===== src/rtl/apb_sram_slave.sv =====
// apb_sram_slave: APB completer backed by a word-organised SRAM.
// Byte-lane write strobes, a fixed number of wait states per access,
// and an error response for out-of-range or misaligned addresses.
// Outputs are registered, and the store is cleared by reset.

module apb_sram_slave #(
  parameter int PADDR_SIZE  = 8,
  parameter int PDATA_SIZE  = 32,
  parameter int DEPTH       = 16,
  parameter int WAIT_CYCLES = 2
) (
  input  logic                    PCLK,
  input  logic                    PRESET,
  input  logic                    PSEL,
  input  logic                    PENABLE,
  input  logic                    PWRITE,
  input  logic [PADDR_SIZE-1:0]   PADDR,
  input  logic [PDATA_SIZE-1:0]   PWDATA,
  input  logic [PDATA_SIZE/8-1:0] PSTRB,
  input  logic [2:0]              PPROT,
  output logic [PDATA_SIZE-1:0]   PRDATA,
  output logic                    PREADY,
  output logic                    PSLVERR
);

  localparam int NBYTES = PDATA_SIZE / 8;
  localparam int LSB    = $clog2(NBYTES);
  localparam int IDX_W  = $clog2(DEPTH);
  localparam int CNT_W  = 4;

  localparam logic [CNT_W-1:0]    WAIT_C        = CNT_W'(WAIT_CYCLES);
  localparam logic                READY_FIRST_C = (WAIT_CYCLES == 0);
  localparam logic [PADDR_SIZE:0] LIMIT_C       = (PADDR_SIZE+1)'(DEPTH * NBYTES);

  typedef enum logic [0:0] {
    ST_IDLE   = 1'b0,
    ST_ACCESS = 1'b1
  } state_t;

  state_t                state_r;
  state_t                state_nxt_s;
  logic [CNT_W-1:0]      cnt_r;
  logic [CNT_W-1:0]      cnt_nxt_s;
  logic                  pready_r;
  logic                  pready_nxt_s;
  logic                  pslverr_r;
  logic                  pslverr_nxt_s;
  logic [PDATA_SIZE-1:0] prdata_r;
  logic [PDATA_SIZE-1:0] prdata_nxt_s;
  logic                  wr_en_s;

  logic [PDATA_SIZE-1:0] mem_r [DEPTH];

  logic                  illegal_s;
  logic [IDX_W-1:0]      idx_s;
  logic [PDATA_SIZE-1:0] rd_word_s;
  logic                  unused_pprot_s;

  // Protection attributes carry no meaning for this store.
  assign unused_pprot_s = ^PPROT;

  // Word index and legality of the presented byte address.
  assign idx_s     = PADDR[LSB +: IDX_W];
  assign illegal_s = ({1'b0, PADDR} >= LIMIT_C) ||
                     (PADDR[LSB-1:0] != {LSB{1'b0}});

  // Response data: the stored word for legal reads, zero otherwise.
  assign rd_word_s = (PWRITE || illegal_s) ? {PDATA_SIZE{1'b0}} : mem_r[idx_s];

  // State register.
  always_ff @(posedge PCLK) begin
    if (PRESET) begin
      state_r <= ST_IDLE;
    end else begin
      state_r <= state_nxt_s;
    end
  end

  // Next-state decode: setup enters ACCESS; completion or abort returns to IDLE.
  always_comb begin
    state_nxt_s = state_r;
    case (state_r)
      ST_IDLE: begin
        if (PSEL && !PENABLE) begin
          state_nxt_s = ST_ACCESS;
        end else begin
          state_nxt_s = ST_IDLE;
        end
      end
      ST_ACCESS: begin
        if (!PSEL) begin
          state_nxt_s = ST_IDLE;
        end else if (PENABLE && pready_r) begin
          state_nxt_s = ST_IDLE;
        end else begin
          state_nxt_s = ST_ACCESS;
        end
      end
      default: begin
        state_nxt_s = ST_IDLE;
      end
    endcase
  end

  // Output/counter decode: next values of the registered response and the write enable.
  always_comb begin
    cnt_nxt_s     = cnt_r;
    pready_nxt_s  = pready_r;
    pslverr_nxt_s = pslverr_r;
    prdata_nxt_s  = prdata_r;
    wr_en_s       = 1'b0;
    case (state_r)
      ST_IDLE: begin
        if (PSEL && !PENABLE) begin
          cnt_nxt_s    = WAIT_C;
          pready_nxt_s = READY_FIRST_C;
          if (READY_FIRST_C) begin
            pslverr_nxt_s = illegal_s;
            prdata_nxt_s  = rd_word_s;
          end else begin
            pslverr_nxt_s = 1'b0;
            prdata_nxt_s  = {PDATA_SIZE{1'b0}};
          end
        end else begin
          cnt_nxt_s = cnt_r;
        end
      end
      ST_ACCESS: begin
        if (!PSEL) begin
          cnt_nxt_s     = {CNT_W{1'b0}};
          pready_nxt_s  = 1'b0;
          pslverr_nxt_s = 1'b0;
          prdata_nxt_s  = {PDATA_SIZE{1'b0}};
        end else if (PENABLE && pready_r) begin
          cnt_nxt_s     = {CNT_W{1'b0}};
          pready_nxt_s  = 1'b0;
          pslverr_nxt_s = 1'b0;
          prdata_nxt_s  = {PDATA_SIZE{1'b0}};
          wr_en_s       = PWRITE && !illegal_s;
        end else if (PENABLE) begin
          cnt_nxt_s = cnt_r - 4'd1;
          if (cnt_r == 4'd1) begin
            pready_nxt_s  = 1'b1;
            pslverr_nxt_s = illegal_s;
            prdata_nxt_s  = rd_word_s;
          end else begin
            pready_nxt_s = 1'b0;
          end
        end else begin
          cnt_nxt_s = cnt_r;
        end
      end
      default: begin
        cnt_nxt_s     = {CNT_W{1'b0}};
        pready_nxt_s  = 1'b0;
        pslverr_nxt_s = 1'b0;
        prdata_nxt_s  = {PDATA_SIZE{1'b0}};
      end
    endcase
  end

  // Registered response and wait counter.
  always_ff @(posedge PCLK) begin
    if (PRESET) begin
      cnt_r     <= {CNT_W{1'b0}};
      pready_r  <= 1'b0;
      pslverr_r <= 1'b0;
      prdata_r  <= {PDATA_SIZE{1'b0}};
    end else begin
      cnt_r     <= cnt_nxt_s;
      pready_r  <= pready_nxt_s;
      pslverr_r <= pslverr_nxt_s;
      prdata_r  <= prdata_nxt_s;
    end
  end

  // Storage: cleared on reset, byte-lane merge on a legal write completion.
  always_ff @(posedge PCLK) begin
    if (PRESET) begin
      for (int i = 0; i < DEPTH; i++) begin
        mem_r[i] <= {PDATA_SIZE{1'b0}};
      end
    end else if (wr_en_s) begin
      for (int b = 0; b < NBYTES; b++) begin
        if (PSTRB[b]) begin
          mem_r[idx_s][8*b +: 8] <= PWDATA[8*b +: 8];
        end
      end
    end
  end

  assign PREADY  = pready_r;
  assign PSLVERR = pslverr_r;
  assign PRDATA  = prdata_r;

endmodule


===== config.mk =====
export PLATFORM = ihp-sg13g2
export DESIGN_NAME = apb_sram_slave
export DESIGN_NICKNAME = d
export VERILOG_FILES = /design/src/rtl/apb_sram_slave.sv
export SDC_FILE = /design/constraint.sdc
export NUM_CORES = 1
export LEC_CHECK = 0
export ABC_CLOCK_PERIOD_IN_PS = 2500
export BUFFER_PORTS_ARGS = -buffer_cell sg13g2_buf_2
export CELL_PAD_IN_SITES_DETAIL_PLACEMENT = 0
export CELL_PAD_IN_SITES_GLOBAL_PLACEMENT = 1
export CORE_MARGIN = 20
export CORE_UTILIZATION = 55
export DETAILED_ROUTE_END_ITERATION = 6
export PLACE_DENSITY = 0.82
export SETUP_SLACK_MARGIN = 0.05
export SLEW_MARGIN = 5
export SYNTH_ARGS = -nofsm -noshare
export SYNTH_HDL_FRONTEND = slang
export SYNTH_SLANG_ARGS = --single-unit

===== constraint.sdc =====
create_clock -name PCLK -period 2.5 [get_ports PCLK]
set_input_delay 0.625 -clock PCLK [delete_from_list [all_inputs] [get_ports PCLK]]
set_output_delay 0.625 -clock PCLK [all_outputs]
set_load 0.05 [all_outputs]

# Word level (Yosys, flattened, before mapping)
# Memory sizes are Yosys's and may differ from the RTL's.
# Cells that the tools add are included.
dict set report totals {
  inputBits 52
  elab_cells 75
  n_memories 1
  output_inout_bits 34
  ram_bits 512
  ff_bits 39
}
dict set report classes {
  order_cmp 1
  n_bitwise 1
  n_addsub 1
  mux 51
  n_eq_ne 4
  n_reduce_logical 11
}
# name depth word_bits rd rd_clocked_by_memory_dff wr line_no
set memory_table {}
lappend memory_table {mem_r 16 32 1 0 16 52} ;# logic [PDATA_SIZE-1:0] mem_r [DEPTH];
# operator n
set op_table {}
lappend op_table {{32-bit 2-to-1 mux} 7}
lappend op_table {{32-bit case mux with 2 select lines} 1}
lappend op_table {{1-bit 2-to-1 mux} 33}
lappend op_table {{32-bit OR reduction} 1}
lappend op_table {{4-bit 2-to-1 mux} 6}
lappend op_table {{8-bit by 7-bit greater-or-equal comparator with 1-bit output (second input constant)} 1}
lappend op_table {{4-bit case mux with 2 select lines} 1}
lappend op_table {{1-bit case mux with 2 select lines} 3}
lappend op_table {{4-bit by 1-bit == test with 1-bit output (second input constant)} 1}
lappend op_table {{4-bit by 2-bit inequality test with 1-bit output (second input constant)} 1}
lappend op_table {{4-bit by 3-bit inequality test with 1-bit output (second input constant)} 1}
lappend op_table {{4-bit by 1-bit subtractor with 4-bit output (second input constant)} 1}
lappend op_table {{1-bit logical AND} 3}
lappend op_table {{3-bit AND reduction} 1}
lappend op_table {{1-bit logical NOT} 2}
lappend op_table {{1-bit logical OR} 2}
lappend op_table {{2-bit inequality test (second input constant)} 1}
lappend op_table {{2-bit AND reduction} 1}
lappend op_table {{2-bit nonzero test} 1}
lappend op_table {{1-bit NOT} 1}

# Depth between registers and ports, before layout
# Gate-level depths: netlist (run 1).
dict set report depth {
  ltp_word 12
  ltp_mapped 10
  ltp_nobuf 5
}

# Least setup slack after synthesis (run 1)
# Ideal clock, no wire load.
dict set report synth_timing {
  kind {in2reg}
  start {input PADDR[3]}
  end {register prdata_r[16] (netlist: PRDATA[16])}
  required_ns 2.381
  arrival_ns 1.634
  cell_stages 7
  path_buffers 4
  setup_ns 0.119
  setup_slack_ns 0.747
  path_cell_list {buf_4 buf_4 buf_4 buf_4 mux4_1 mux2_1 a21o_1}
}
dict set report synth_via {
  elab_chain_len 9
  word_cells_on_any_way 10
  classes_between {order compare: 1; mux: 6; reduce/logical: 2; memory: 1}
}
# element line_no
set synth_rtl {}
lappend synth_rtl {{start: declaration} 17} ;# input logic [PADDR_SIZE-1:0] PADDR,
lappend synth_rtl {{8-bit by 7-bit greater-or-equal comparator with 1-bit output} 64} ;# assign illegal_s = ({1'b0, PADDR} >= LIMIT_C) ||
lappend synth_rtl {{1-bit logical OR} 64}
lappend synth_rtl {{1-bit logical OR} 68} ;# assign rd_word_s = (PWRITE || illegal_s) ? {PDATA_SIZE{1'b0}} : mem_r[idx_s];
lappend synth_rtl {{32-bit 2-to-1 mux *} 68}
lappend synth_rtl {{32-bit 2-to-1 mux *} 142} ;# if (cnt_r == 4'd1) begin
lappend synth_rtl {{32-bit 2-to-1 mux *} 140} ;# end else if (PENABLE) begin
lappend synth_rtl {{32-bit 2-to-1 mux *} 134} ;# end else if (PENABLE && pready_r) begin
lappend synth_rtl {{32-bit 2-to-1 mux *} 129} ;# if (!PSEL) begin
lappend synth_rtl {{32-bit case mux with 2 select lines *} 112} ;# case (state_r)
lappend synth_rtl {{end signal: assignment} 168} ;# prdata_r <= {PDATA_SIZE{1'b0}};
lappend synth_rtl {{end signal: assignment} 173} ;# prdata_r <= prdata_nxt_s;
lappend synth_rtl {{end: declaration} 48} ;# logic [PDATA_SIZE-1:0] prdata_r;
# Mark *: on every way between the ends. The rest lies on a longest branch, timed or not. The select of a mux whose other input is x is not followed.
# A chain may end at the register's enable or synchronous reset.

==> impl_table.tex, run 1 <==
\begin{tabular}{lr}
\hline
Metric & Value \\
\hline
\multicolumn{2}{l}{\textbf{Power}} \\
\quad Max rail drop VDD & between 20 and 25 mV \\
\quad Leakage power & between 2000 and 3000 nW \\
\quad Total design power & 21.11 mW \\
\quad Cell area power density & approximately 340 nW/um\^{}2 \\
\multicolumn{2}{l}{\textbf{Worst setup path}} \\
\quad CP Max Fanout & 8 \\
\quad CP startpoint kind & input port \\
\quad Startpoint of the worst register-to-register path & state\_r \\
\quad Critical path capture point type & flip-flop \\
\quad Length in cells of the worst reg-to-reg path & 8 \\
\quad Category of the most critical setup path & in -> reg \\
\quad CP Data Required Time & roughly 2.7 ns \\
\quad WP data arrival & between 2 and 2.5 ns \\
\quad Endpoint of the worst-slack reg-to-reg timing path & mem\_r[3][15] \\
\quad Worst R2R Setup Slack & 0.67 ns \\
\multicolumn{2}{l}{\textbf{Synth}} \\
\quad Top\_reg\_cell synth & sg13g2\_dfrbpq\_1 \\
\quad Most instantiated library cell after synthesis & sg13g2\_nand2\_1 \\
\quad Synth top area share & 0.4989 \\
\quad Number of instances in the synthesized netlist & 2680 \\
\quad Average cell area after synthesis & roughly 20 sq um \\
\quad Number of synthesized register bits & roughly 550 \\
\quad Cell type with the highest aggregate area in the netlist & sg13g2\_dfrbpq\_1 \\
\quad Sequential fraction of the synthesis area & 0.4989 \\
\quad Syn. warnings & 1 \\
\quad Synthesized cell area & $\sim$54000 sq um \\
\quad Leading post-synthesis cells by instance count & sg13g2\_nand2\_1 (622), sg13g2\_dfrbpq\_1 (551), sg13g2\_o21ai\_1 (355) \\
\quad Cell types occupying the most area after synthesis & sg13g2\_dfrbpq\_1 (50\%), sg13g2\_mux4\_1 (9.0\%), sg13g2\_mux2\_1 (8.6\%), sg13g2\_nand2\_1 (8.3\%), sg13g2\_o21ai\_1 (6.0\%) \\
\quad Count of distinct cell types in the synthesized netlist & 38 \\
\multicolumn{2}{l}{\textbf{Floorplanning}} \\
\quad Number of tapcells & 0 \\
\quad Placement row count & 82 \\
\quad Die X & 353.7 um \\
\quad Effective utilization at floorplan & 0.5569 \\
\quad Placeable core area & between 90000 and 100000 sq um \\
\quad I/O pin cnt & 86 \\
\quad Die Outline Area & about 130000 sq um \\
\quad Die Y & approximately 350 um \\
\multicolumn{2}{l}{\textbf{Route}} \\
\quad Routed wire length & 98.91 mm \\
\quad Number of DRC violations after detailed-routing iteration 0 & 816 \\
\quad Post-route DRC & 0 \\
\quad Average wire length per cell after detail routing & 28.32 um \\
\quad Vias per std cell & around 5.7 \\
\quad Number of nets with antenna violations after detailed routing & 0 \\
\quad Vias post-DR & roughly 20000 \\
\quad Drt first pass iters & 5 \\
\multicolumn{2}{l}{\textbf{Global route}} \\
\quad Number of global-route vias before repair & approximately 21000 \\
\quad Wire length of the first global-routing pass & between 150 and 200 mm \\
\quad Antenna violations before repair & 0 \\
\quad Largest net degree at the start of global routing & 17 \\
\quad Total gr overflow & 0 \\
\quad Tot GR Track Use & 0.1020 \\
\multicolumn{2}{l}{\textbf{Timing}} \\
\quad Share of the cycle needed by the critical path after routing & 0.7986 \\
\quad Setup TNS & 0 ns \\
\quad Max-Slew Margin vs Limit & 0.8163 \\
\quad Final critical delay including setup and external delays & around 2.0 ns \\
\quad Number of endpoints failing setup at the final stage & 0 \\
\quad Slew at the pin with the worst max-slew slack & 0.4606 ns \\
\quad Max Slew Vio Count & 0 \\
\quad Hold violation count in the final report & 0 \\
\quad Number of max-fanout violations in the final report & 1 \\
\quad Setup repair after global routing missed its margin & false \\
\quad Post-Route Skew & approximately 0.022 ns \\
\quad Maximum frequency from static timing analysis & 500.9 MHz \\
\multicolumn{2}{l}{\textbf{CTS}} \\
\quad Clock tree from TritonCTS & built \\
\quad H-tree depth & 4 \\
\quad CTS max path bufs & 3 \\
\quad Post-CTS sizing & 0 \\
\quad Post-CTS Hold Buffers & 0 \\
\quad Clock slew seen by the registers of the worst setup and hold paths & around 0.020 ns \\
\quad Root Buffer Master & sg13g2\_buf\_16 \\
\quad Clock sink count & $\sim$550 \\
\quad Clock latency at the later pin of the worst-skew pair & $\sim$0.35 ns \\
\quad Num CTS Buffers & 86 \\
\quad Post-CTS repair timing setup buffer count & 0 \\
\multicolumn{2}{l}{\textbf{Placed design}} \\
\quad Detail Placement HPWL & 74.41 mm \\
\quad Last weighted congestion value of the routability-driven placer & around 0.52 \\
\quad Number of input and output port buffers inserted & just over 80 \\
\multicolumn{2}{l}{\textbf{Final layout}} \\
\quad Area growth, synth to finish & 13.78\% \\
\quad Share of post-route cells with drive strength above 1 & 0.1022 \\
\quad Flip-flop and latch area & 26990 sq um \\
\quad Final \#Nets & roughly 3500 \\
\quad Area of the multi-input gates & 21810 sq um \\
\quad Fillers & approximately 4600 \\
\quad Antenna Diode Count & 0 \\
\multicolumn{2}{l}{\textbf{Flow run}} \\
\quad Max-cap violations & 0 \\
\multicolumn{2}{l}{\textbf{Worst hold path}} \\
\quad Worst Hold Depth & 2 \\
\quad Capture endpoint of the worst hold path & mem\_r[14][26] \\
\quad Hold Startpoint & mem\_r[14][26] \\
\quad Hold Path Class & reg -> reg \\
\multicolumn{2}{l}{\textbf{Outcome}} \\
\quad Outcome & complete, but fails checks \\
\quad Violations in the final reports & fanout limit \\
\hline
\end{tabular}
## registers in the layout (all words and copies together) (netlist names)
| register | count |
|---|---|
| PRDATA | 32 |
| PREADY | 1 |
| PSLVERR | 1 |
| cnt_r | 4 |
| mem_r | 512 |
| state_r | 1 |
## kinds of logic after synthesis
group / after synthesis / synth area share
AND/OR/NAND/NOR: 990 / 0.1575
flip-flops: 551 / 0.4989
AO/OA/AOI/OAI: 395 / 0.06854
multiplexers: 384 / 0.1760
buffers and inverters: 355 / 0.09788
XOR/XNOR: 4 / 0.001073
other: 1 / 0.0001341
## how the worst max path moves through the flow
stage              from           end  slack (ns)  depth (start not counted)
6_report       PADDR[6]  mem_r[2][22]        0.50                         10
5_1_grt          PRESET  mem_r[5][22]        0.40                          6
4_1_cts          PRESET  mem_r[5][10]        0.56                          6
3_5_place_dp     PRESET  mem_r[5][11]        0.19                          6
3_3_place_gp       PSEL  mem_r[3][15]        0.18                          9
2_1_floorplan  PADDR[3]    PRDATA[16]        0.75                          7
## critical path, stage by stage
cell and delay (ns):
sg13g2_buf_2 0.06, sg13g2_nor4_2 0.14, sg13g2_buf_1 0.23, sg13g2_nand2b_2 0.12
sg13g2_buf_4 0.13, sg13g2_buf_1 0.14, sg13g2_nor4_2 0.38, sg13g2_buf_2 0.25
sg13g2_nand2_2 0.07, sg13g2_o21ai_1 0.05
## placed cells by master (no fill, tap or decap), types with 12 or more instances in the layout
cell type	n
sg13g2_a21o_1	33
sg13g2_buf_1	310
sg13g2_buf_16	97
sg13g2_buf_2	142
sg13g2_buf_8	20
sg13g2_dfrbpq_1	551
sg13g2_inv_1	39
sg13g2_mux2_1	256
sg13g2_mux4_1	128
sg13g2_nand2_1	622
sg13g2_nand2_2	35
sg13g2_nand4_1	41
sg13g2_nor2_1	14
sg13g2_nor2_2	12
sg13g2_nor2b_1	197
sg13g2_nor4_2	36
sg13g2_o21ai_1	355
sg13g2_tiehi	551
## report_power, final
group | switching, mW | internal [mW]
logic | 0.457 | 0.321
registers | 0.00569 | 12.0
clock network | 2.74 | 5.63
total | 3.20 | 17.9
## area by class of cell
type	count	area share
sequential	551	0.4384
multi-input combinational	1773	0.3543
clock buffer	97	0.07147
timing repair buffer	481	0.06725
tie	551	0.06496
inverter	39	0.003478
clock inverter	1	0.00008841
## routing by layer
| layer | up-vias | routed length [um] | track usage |
|---|---|---|---|
| Metal5 | - | 0 | 0 |
| Metal1 | 10740 | - | - |
| Metal4 | 0 | 1947 | 0.0009724 |
| Metal3 | 293 | 44250 | 0.1680 |
| Metal2 | 9037 | 52710 | 0.2462 |
## metrics by stage
step	std cells	setup WS [ns]	hold WS (ns)	cell area (sq um)	util
finish	3493	0.5036	0.2907	61560	0.6337
floorplan	3230	0.7474	0.2717	58100	-
CTS	3493	0.5626	0.2923	61560	0.6337
global placement	3395	0.1822	0.2804	57160	0.5883
detailed placement	3395	0.1866	0.2847	57160	0.5883
global route	3493	0.3977	0.3052	61560	0.6337
No activity file was read; power rests on OpenSTA's default activity.
==> run 2: changes to the inputs <==
--- a/config.mk
+++ b/config.mk
@@ -5,14 +5,14 @@
 export SDC_FILE = /design/constraint.sdc
 export NUM_CORES = 1
 export LEC_CHECK = 0
-export ABC_CLOCK_PERIOD_IN_PS = 2500
+export ABC_CLOCK_PERIOD_IN_PS = 1900
 export BUFFER_PORTS_ARGS = -buffer_cell sg13g2_buf_2
 export CELL_PAD_IN_SITES_DETAIL_PLACEMENT = 0
 export CELL_PAD_IN_SITES_GLOBAL_PLACEMENT = 1
 export CORE_MARGIN = 20
-export CORE_UTILIZATION = 55
+export CORE_UTILIZATION = 52
 export DETAILED_ROUTE_END_ITERATION = 6
-export PLACE_DENSITY = 0.82
+export PLACE_DENSITY = 0.78
 export SETUP_SLACK_MARGIN = 0.05
 export SLEW_MARGIN = 5
 export SYNTH_ARGS = -nofsm -noshare
==> constraint.sdc (replaced) <==
create_clock -name PCLK -period 1.9 [get_ports PCLK]
set_input_delay 0.475 -clock PCLK [delete_from_list [all_inputs] [get_ports PCLK]]
set_output_delay 0.475 -clock PCLK [all_outputs]
set_load 0.05 [all_outputs]
==> run 2 against run 1 <==
The flow still finishes with violations (fanout limit). Worst setup slack worse by 0.22 ns. Final area increased by 2.6%. Via count is 1.8% higher. First-iteration DRC count increased by 5.6%. Critical path type unchanged. Critical endpoint is now PRDATA[3]. Largest cell class unchanged. Largest power group unchanged.
==> impl_table.tex, run 2 (synthesis gave the netlist of run 1 again) <==
\begin{tabular}{lr}
\hline
Metric & Value \\
\hline
\multicolumn{2}{l}{\textbf{Power}} \\
\quad Leakage power & 2859 nW \\
\quad Cell area power density & between 400 and 500 nW/um\^{}2 \\
\quad Max rail drop VDD & approximately 48 mV \\
\multicolumn{2}{l}{\textbf{Timing}} \\
\quad Max-Slew Margin vs Limit & 0.8579 \\
\quad Worst hold slack & 0.2904 ns \\
\quad Hold violation count in the final report & 0 \\
\quad Final critical delay including setup and external delays & around 1.6 ns \\
\quad Setup repair after global routing missed its margin & false \\
\quad Max Slew Vio Count & 0 \\
\quad Number of max-fanout violations in the final report & 1 \\
\quad Setup TNS & 0 ns \\
\quad Number of endpoints failing setup at the final stage & 0 \\
\quad Maximum frequency from static timing analysis & about 620 MHz \\
\quad Share of the cycle needed by the critical path after routing & 0.8498 \\
\quad Post-Route Skew & 0.01191 ns \\
\quad Slew at the pin with the worst max-slew slack & $\sim$0.36 ns \\
\multicolumn{2}{l}{\textbf{Final layout}} \\
\quad Final \#Nets & around 3600 \\
\quad Antenna Diode Count & 0 \\
\quad Most frequent cells in the layout & sg13g2\_nand2\_1 (622), sg13g2\_dfrbpq\_1 (551), sg13g2\_tiehi (551) \\
\quad Flip-flop and latch area & about 27000 sq um \\
\quad Flip-flop count of the largest register after layout & around 510 \\
\quad Top reg by flops & mem\_r \\
\quad Area growth, synth to finish & 16.73\% \\
\quad Commonest non-fill, non-tap cell in the layout & sg13g2\_nand2\_1 \\
\quad Fillers & about 5000 \\
\quad Area of the multi-input gates & about 22000 sq um \\
\quad Share of post-route cells with drive strength above 1 & 0.1285 \\
\multicolumn{2}{l}{\textbf{Floorplanning}} \\
\quad Die X & approximately 360 um \\
\quad I/O pin cnt & 86 \\
\quad Placement row count & 84 \\
\quad Die Y & 362.6 um \\
\quad Effective utilization at floorplan & 0.5291 \\
\quad Number of tapcells & 0 \\
\quad Placeable core area & around 100000 sq um \\
\quad Die Outline Area & around 130000 sq um \\
\multicolumn{2}{l}{\textbf{Global route}} \\
\quad Antenna violations before repair & 0 \\
\quad Total gr overflow & 0 \\
\quad Number of global-route vias before repair & around 21000 \\
\quad Largest net degree at the start of global routing & 17 \\
\quad Tot GR Track Use & 0.09976 \\
\quad Wire length of the first global-routing pass & approximately 150 mm \\
\multicolumn{2}{l}{\textbf{Route}} \\
\quad Drt first pass iters & 5 \\
\quad Post-route DRC & 0 \\
\quad Vias per std cell & between 5 and 6 \\
\quad Routed wire length & just over 100 mm \\
\quad Number of DRC violations after detailed-routing iteration 0 & around 860 \\
\quad Number of nets with antenna violations after detailed routing & 0 \\
\quad Average wire length per cell after detail routing & $\sim$29 um \\
\quad Vias post-DR & between 20000 and 25000 \\
\multicolumn{2}{l}{\textbf{Worst setup path}} \\
\quad CP Data Required Time & around 2.1 ns \\
\quad Biggest cell delay along the critical path & roughly 0.24 ns \\
\quad WP data arrival & 1.84 ns \\
\quad Critical path capture point type & flip-flop \\
\quad CP startpoint kind & input port \\
\quad Crit-path most repeated cell & sg13g2\_buf\_1 \\
\quad Worst path slowest cell & sg13g2\_buf\_1 \\
\quad CP Max Fanout & 8 \\
\quad Critical path cell sequence & buf\_2 > buf\_4 > buf\_8 > buf\_1 > buf\_1 > mux4\_1 > mux2\_1 > a21o\_1 \\
\quad Category of the most critical setup path & in -> reg \\
\multicolumn{2}{l}{\textbf{Flow run}} \\
\quad Max-cap violations & 0 \\
\multicolumn{2}{l}{\textbf{Placed design}} \\
\quad Number of input and output port buffers inserted & 82 \\
\quad Detail Placement HPWL & roughly 77 mm \\
\quad Last weighted congestion value of the routability-driven placer & around 0.48 \\
\multicolumn{2}{l}{\textbf{Outcome}} \\
\quad Outcome & complete, but fails checks \\
\quad Violations in the final reports & fanout limit \\
\multicolumn{2}{l}{\textbf{CTS}} \\
\quad Clock slew seen by the registers of the worst setup and hold paths & 0.03 ns \\
\quad CTS max path bufs & 3 \\
\quad Post-CTS repair timing setup buffer count & 0 \\
\quad Clock tree from TritonCTS & built \\
\quad Clock sink count & roughly 550 \\
\quad H-tree depth & 4 \\
\quad Root Buffer Master & sg13g2\_buf\_16 \\
\quad Post-CTS sizing & 0 \\
\quad Clock latency at the later pin of the worst-skew pair & around 0.34 ns \\
\quad Post-CTS Hold Buffers & 0 \\
\quad Num CTS Buffers & 86 \\
\multicolumn{2}{l}{\textbf{Worst hold path}} \\
\quad Hold Path Class & reg -> reg \\
\hline
\end{tabular}
## run 2: cell types whose count changed in the layout (fill, tap and decap cells not counted)
cell,delta
sg13g2_buf_1,-56
sg13g2_buf_2,+7
sg13g2_buf_4,+20
sg13g2_buf_8,+70
## run 2: final cells by class
class,count,area share
tie,551,0.06331
inverter,39,0.003390
clock inverter,1,0.00008618
timing repair buffer,522,0.09086
sequential,551,0.4274
clock buffer,97,0.06966
multi-input combinational,1773,0.3453
## run 2: per-layer routing
metal	GRT usage	share of wire	wire length, um
Metal2	0.2424	0.54	54590
Metal3	0.1641	0.45	45500
Metal4	0.0001281	0.016	1665
Metal5	0	0	0
## run 2: power breakdown
part | internal, mW | switching (mW)
clock network | 7.41 | 3.60
registers | 15.7 | 0.00705
logic | 0.462 | 0.616
total | 23.6 | 4.23
## run 2: metrics by stage
stage,std cells,util,cell area [sq um],power (mW),setup WS (ns)
finish,3534,0.6176,63160,27.83,0.2853
global placement,3435,0.5745,58750,16.91,-0.01265
floorplan,3230,-,58100,16.67,0.2974
global route,3534,0.6176,63160,28.42,0.1667
CTS,3534,0.6176,63160,27.90,0.2902
detailed placement,3436,0.5746,58760,16.92,-0.1075
## run 2: worst paths after layout
check	start	to	slack, ns	cells after the start
setup / recovery	PADDR[3]	PRDATA[3]	0.29	8
hold / removal	mem_r[4][10]	mem_r[4][10]	0.29	2
setup reg to reg	cnt_r[0]	PRDATA[23]	0.31	7
hold reg to reg	mem_r[4][10]	mem_r[4][10]	0.29	2
## run 2: worst max-delay path: cells and delay by family
family / cells / cell delay (ns)
AO/OA/AOI/OAI: 1 / 0.14
buffers and inverters: 5 / 0.83
multiplexers: 2 / 0.38
==> run 3: changes to the inputs <==
--- a/config.mk
+++ b/config.mk
@@ -5,14 +5,15 @@
 export SDC_FILE = /design/constraint.sdc
 export NUM_CORES = 1
 export LEC_CHECK = 0
-export ABC_CLOCK_PERIOD_IN_PS = 1900
+export ABC_AREA = 1
+export ABC_CLOCK_PERIOD_IN_PS = 1400
 export BUFFER_PORTS_ARGS = -buffer_cell sg13g2_buf_2
 export CELL_PAD_IN_SITES_DETAIL_PLACEMENT = 0
 export CELL_PAD_IN_SITES_GLOBAL_PLACEMENT = 1
 export CORE_MARGIN = 20
-export CORE_UTILIZATION = 52
+export CORE_UTILIZATION = 45
 export DETAILED_ROUTE_END_ITERATION = 6
-export PLACE_DENSITY = 0.78
+export PLACE_DENSITY = 0.74
 export SETUP_SLACK_MARGIN = 0.05
 export SLEW_MARGIN = 5
 export SYNTH_ARGS = -nofsm -noshare
==> constraint.sdc (replaced) <==
create_clock -name PCLK -period 1.4 [get_ports PCLK]
set_input_delay 0.35 -clock PCLK [delete_from_list [all_inputs] [get_ports PCLK]]
set_output_delay 0.35 -clock PCLK [all_outputs]
set_load 0.05 [all_outputs]
==> run 3 against run 2 <==
The run still ends with fanout limit unresolved. Critical path depth rose by 6. Register-to-register slack got worse by 0.25 ns. Sequential power rose by 36%. Non-clock buffer count rose by 49. Global-route usage barely moved. Clock power rose by 37%. Clock skew fell by 0.0050 ns. Combinational power rose by 46%. Worst hold slack got worse by 0.10 ns. Final area rose by 7.8%. Power rose by 37%.
==> impl_table.tex, run 3 <==
\begin{tabular}{lr}
\hline
Metric & Value \\
\hline
\multicolumn{2}{l}{\textbf{Outcome}} \\
\quad Outcome & complete, but fails checks \\
\quad Violations in the final reports & fanout limit \\
\multicolumn{2}{l}{\textbf{Timing}} \\
\quad Hold violation count in the final report & 0 \\
\quad Number of max-fanout violations in the final report & 1 \\
\quad Setup repair after global routing missed its margin & true \\
\quad Post-Route Skew & between 0.006 and 0.007 ns \\
\quad Final critical delay including setup and external delays & 1.371 ns \\
\quad Share of the cycle needed by the critical path after routing & 0.9793 \\
\quad Max-Slew Margin vs Limit & 0.8577 \\
\quad Number of endpoints failing setup at the final stage & 0 \\
\quad Maximum frequency from static timing analysis & between 700 and 800 MHz \\
\quad Slew at the pin with the worst max-slew slack & around 0.36 ns \\
\quad Max Slew Vio Count & 0 \\
\quad Setup TNS & 0 ns \\
\multicolumn{2}{l}{\textbf{Placed design}} \\
\quad Number of input and output port buffers inserted & 82 \\
\quad Number of cells after detailed placement & between 4000 and 5000 \\
\quad Detail Placement HPWL & 95.08 mm \\
\quad Last weighted congestion value of the routability-driven placer & between 0.5 and 0.6 \\
\multicolumn{2}{l}{\textbf{Synth}} \\
\quad Number of instances in the synthesized netlist & between 3000 and 4000 \\
\quad Syn. warnings & 1 \\
\quad Simple-gate share of the synthesized area & 0.4260 \\
\quad Leading post-synthesis cells by instance count & sg13g2\_nand2\_1 (1517), sg13g2\_nand2\_2 (660), sg13g2\_dfrbpq\_1 (551) \\
\quad Average cell area after synthesis & 14.95 sq um \\
\quad Count of distinct cell types in the synthesized netlist & 25 \\
\quad Most instantiated library cell after synthesis & sg13g2\_nand2\_1 \\
\quad Synth top area share & 0.4700 \\
\quad Dominant combinational cell family by area after synthesis & simple AND/OR/NAND/NOR gates \\
\quad Cell types occupying the most area after synthesis & sg13g2\_dfrbpq\_1 (47\%), sg13g2\_nand2\_1 (19\%), sg13g2\_nand2\_2 (13\%), sg13g2\_buf\_8 (6.3\%), sg13g2\_nand3\_1 (4.1\%) \\
\quad Sequential fraction of the synthesis area & 0.4700 \\
\quad Compound-gate portion of the synthesized area & 0.006381 \\
\quad Synthesized cell area & around 57000 sq um \\
\quad Fraction of synthesized cell area in xor and xnor cells & 0.0002527 \\
\quad Number of synthesized register bits & between 500 and 600 \\
\quad Mux share of post-synthesis cell area & 0 \\
\quad Top\_reg\_cell synth & sg13g2\_dfrbpq\_1 \\
\quad Cell type with the highest aggregate area in the netlist & sg13g2\_dfrbpq\_1 \\
\multicolumn{2}{l}{\textbf{Worst hold path}} \\
\quad Worst Hold Depth & 3 \\
\quad Capture endpoint of the worst hold path & mem\_r[6][18] \\
\quad Hold Path Class & in -> reg \\
\quad Hold Startpoint & PWDATA[18] \\
\multicolumn{2}{l}{\textbf{Worst setup path}} \\
\quad Critical path capture point type & flip-flop \\
\quad Critical path cell sequence & buf\_2 > nor2\_2 > buf\_8 > buf\_2 > buf\_2 > buf\_8 > nand2\_1 > nand2\_1 > nor2\_1 > nor2\_1 > nor2\_1 > nand2\_1 > nand2\_1 > a21oi\_1 \\
\quad CP startpoint kind & input port \\
\quad WP data arrival & between 1.5 and 2 ns \\
\quad CP Max Fanout & 6 \\
\quad Biggest cell delay along the critical path & approximately 0.18 ns \\
\quad Startpoint of the worst register-to-register path & PREADY \\
\quad Length in cells of the worst reg-to-reg path & 12 \\
\quad CP Data Required Time & approximately 1.6 ns \\
\quad Critical path buffers and inverters & 5 \\
\quad Endpoint of the worst-slack reg-to-reg timing path & mem\_r[2][27] \\
\quad Category of the most critical setup path & in -> reg \\
\quad Crit-path most repeated cell & sg13g2\_nand2\_1 \\
\quad Cell family with the largest share of critical-path delay & simple AND/OR/NAND/NOR gates \\
\quad Worst R2R Setup Slack & 0.06 ns \\
\quad Worst path slowest cell & sg13g2\_nor2\_1 \\
\multicolumn{2}{l}{\textbf{Route}} \\
\quad Vias post-DR & between 20000 and 25000 \\
\quad Drt first pass iters & 5 \\
\quad Post-route DRC & 0 \\
\quad Number of DRC violations after detailed-routing iteration 0 & approximately 940 \\
\quad Routed wire length & between 100 and 150 mm \\
\quad Average wire length per cell after detail routing & 25.72 um \\
\quad Vias per std cell & $\sim$5.1 \\
\quad Number of nets with antenna violations after detailed routing & 0 \\
\multicolumn{2}{l}{\textbf{Final layout}} \\
\quad Final instance count without filler cells & between 4000 and 5000 \\
\quad Top reg by flops & mem\_r \\
\quad Fillers & just over 7000 \\
\quad Flip-flop count of the largest register after layout & around 510 \\
\quad Most frequent cells in the layout & sg13g2\_nand2\_1 (1423), sg13g2\_nand2\_2 (754), sg13g2\_tiehi (551) \\
\quad Antenna Diode Count & 0 \\
\quad Final \#Nets & approximately 4800 \\
\quad Share of post-route cells with drive strength above 1 & 0.2906 \\
\quad Commonest non-fill, non-tap cell in the layout & sg13g2\_nand2\_1 \\
\quad Area growth, synth to finish & 18.55\% \\
\multicolumn{2}{l}{\textbf{Floorplanning}} \\
\quad Placement row count & 93 \\
\quad Placeable core area & roughly 130000 sq um \\
\quad Number of tapcells & 0 \\
\quad I/O pin cnt & between 80 and 90 \\
\quad Die Y & 397.3 um \\
\quad Effective utilization at floorplan & 0.4581 \\
\quad Die Outline Area & between 150000 and 200000 sq um \\
\quad Die X & 397.3 um \\
\multicolumn{2}{l}{\textbf{CTS}} \\
\quad Clock slew seen by the registers of the worst setup and hold paths & roughly 0.020 ns \\
\quad Post-CTS Hold Buffers & 0 \\
\quad Root Buffer Master & sg13g2\_buf\_16 \\
\quad Clock sink count & roughly 550 \\
\quad Clock latency at the later pin of the worst-skew pair & about 0.34 ns \\
\quad H-tree depth & 4 \\
\quad Clock tree from TritonCTS & built \\
\quad Num CTS Buffers & 86 \\
\quad CTS max path bufs & 3 \\
\multicolumn{2}{l}{\textbf{Power}} \\
\quad Max rail drop VDD & approximately 26 mV \\
\quad Cell area power density & approximately 560 nW/um\^{}2 \\
\quad Leakage power & around 4000 nW \\
\multicolumn{2}{l}{\textbf{Global route}} \\
\quad Tot GR Track Use & 0.1000 \\
\quad Number of global-route vias before repair & $\sim$26000 \\
\quad Antenna violations before repair & 0 \\
\quad Wire length of the first global-routing pass & 183.4 mm \\
\quad Total gr overflow & 0 \\
\quad Largest net degree at the start of global routing & 17 \\
\multicolumn{2}{l}{\textbf{Flow run}} \\
\quad Max-cap violations & 0 \\
\hline
\end{tabular}
run 3: cell count changes after synthesis, moves of 35 or more:
cell | previous run | this run
sg13g2_buf_1 | 120 | 55
sg13g2_buf_2 | 34 | 73
sg13g2_buf_8 | 86 | 153
sg13g2_mux2_1 | 256 | 0
sg13g2_mux4_1 | 128 | 0
sg13g2_nand2_1 | 622 | 1517
sg13g2_nand2_2 | 35 | 660
sg13g2_nand3_1 | 8 | 258
sg13g2_nand4_1 | 41 | 1
sg13g2_nor2_1 | 14 | 320
sg13g2_nor2_2 | 12 | 107
sg13g2_nor2b_1 | 197 | 37
sg13g2_nor4_2 | 36 | 1
sg13g2_o21ai_1 | 355 | 1
run 3: cells by family after synthesis:
kind of cell           after synthesis
buffers and inverters              342
flip-flops                         551
XOR/XNOR                             1
AO/OA/AOI/OAI                       40
other                                1
AND/OR/NAND/NOR                   2908
run 3: what timing repair did:
| item | in CTS | in global routing |
|---|---|---|
| gates resized for setup | 12 | 185 |
| pin swaps | 8 | 42 |
| setup endpoints to repair | 193 | 543 |
| setup buffers | 11 | 18 |
run 3: layout make-up:
type	count	area (sq um)	share of cell area
clock buffers	97	4400	0.06462
clock inverters	1	5.443	0.00007994
inverters	15	94.35	0.001386
multi-input cells	2949	25310	0.3717
flip-flops and latches	551	26990	0.3965
tie cells	551	3999	0.05873
repair buffers	571	7287	0.1070
run 3: per-layer routing:
layer / GRT usage / wire length [um] / up-vias
Metal5: 0 / 0 / -
Metal4: 0.0006359 / 1978 / 0
Metal3: 0.1715 / 56550 / 250
Metal2: 0.2335 / 63260 / 10750
Metal1: - / - / 13370
run 3: worst max path at each step:
stage	from	slack [ns]	cells past startpoint	end
floorplan	PADDR[6]	0.05	12	mem_r[3][24]
finish	PADDR[3]	0.03	14	PRDATA[4]
global placement	PADDR[3]	-0.33	13	PRDATA[6]
detailed placement	PADDR[3]	-0.33	14	PRDATA[17]
CTS	PREADY	0.006	11	mem_r[4][9]
global route	PREADY	-0.10	12	mem_r[2][26]
run 3: power breakdown:
group / switching [mW] / internal (mW)
Combinational: 1.09 / 0.483
Sequential: 0.00623 / 21.3
Clock: 5.04 / 10.1
Total: 6.14 / 31.9
run 3: worst min-delay path: stages:
cell and delay, ns:
sg13g2_buf_2 0.06, sg13g2_nand2_1 0.04, sg13g2_nand2_1 0.04
run 3: stage by stage:
step | power (mW) | area [sq um] | utilization | hold WS (ns) | setup WS, ns
finish | 38.03 | 68090 | 0.5431 | 0.1904 | 0.02903
global route | 38.89 | 68090 | 0.5431 | 0.1336 | -0.1018
CTS | 38.10 | 66920 | 0.5337 | 0.1185 | 0.006303
detailed placement | 23.03 | 62330 | 0.4971 | 0.2778 | -0.3320
global placement | 23.02 | 62330 | 0.4971 | 0.2751 | -0.3283
floorplan | 22.55 | 61430 | - | 0.2644 | 0.04939
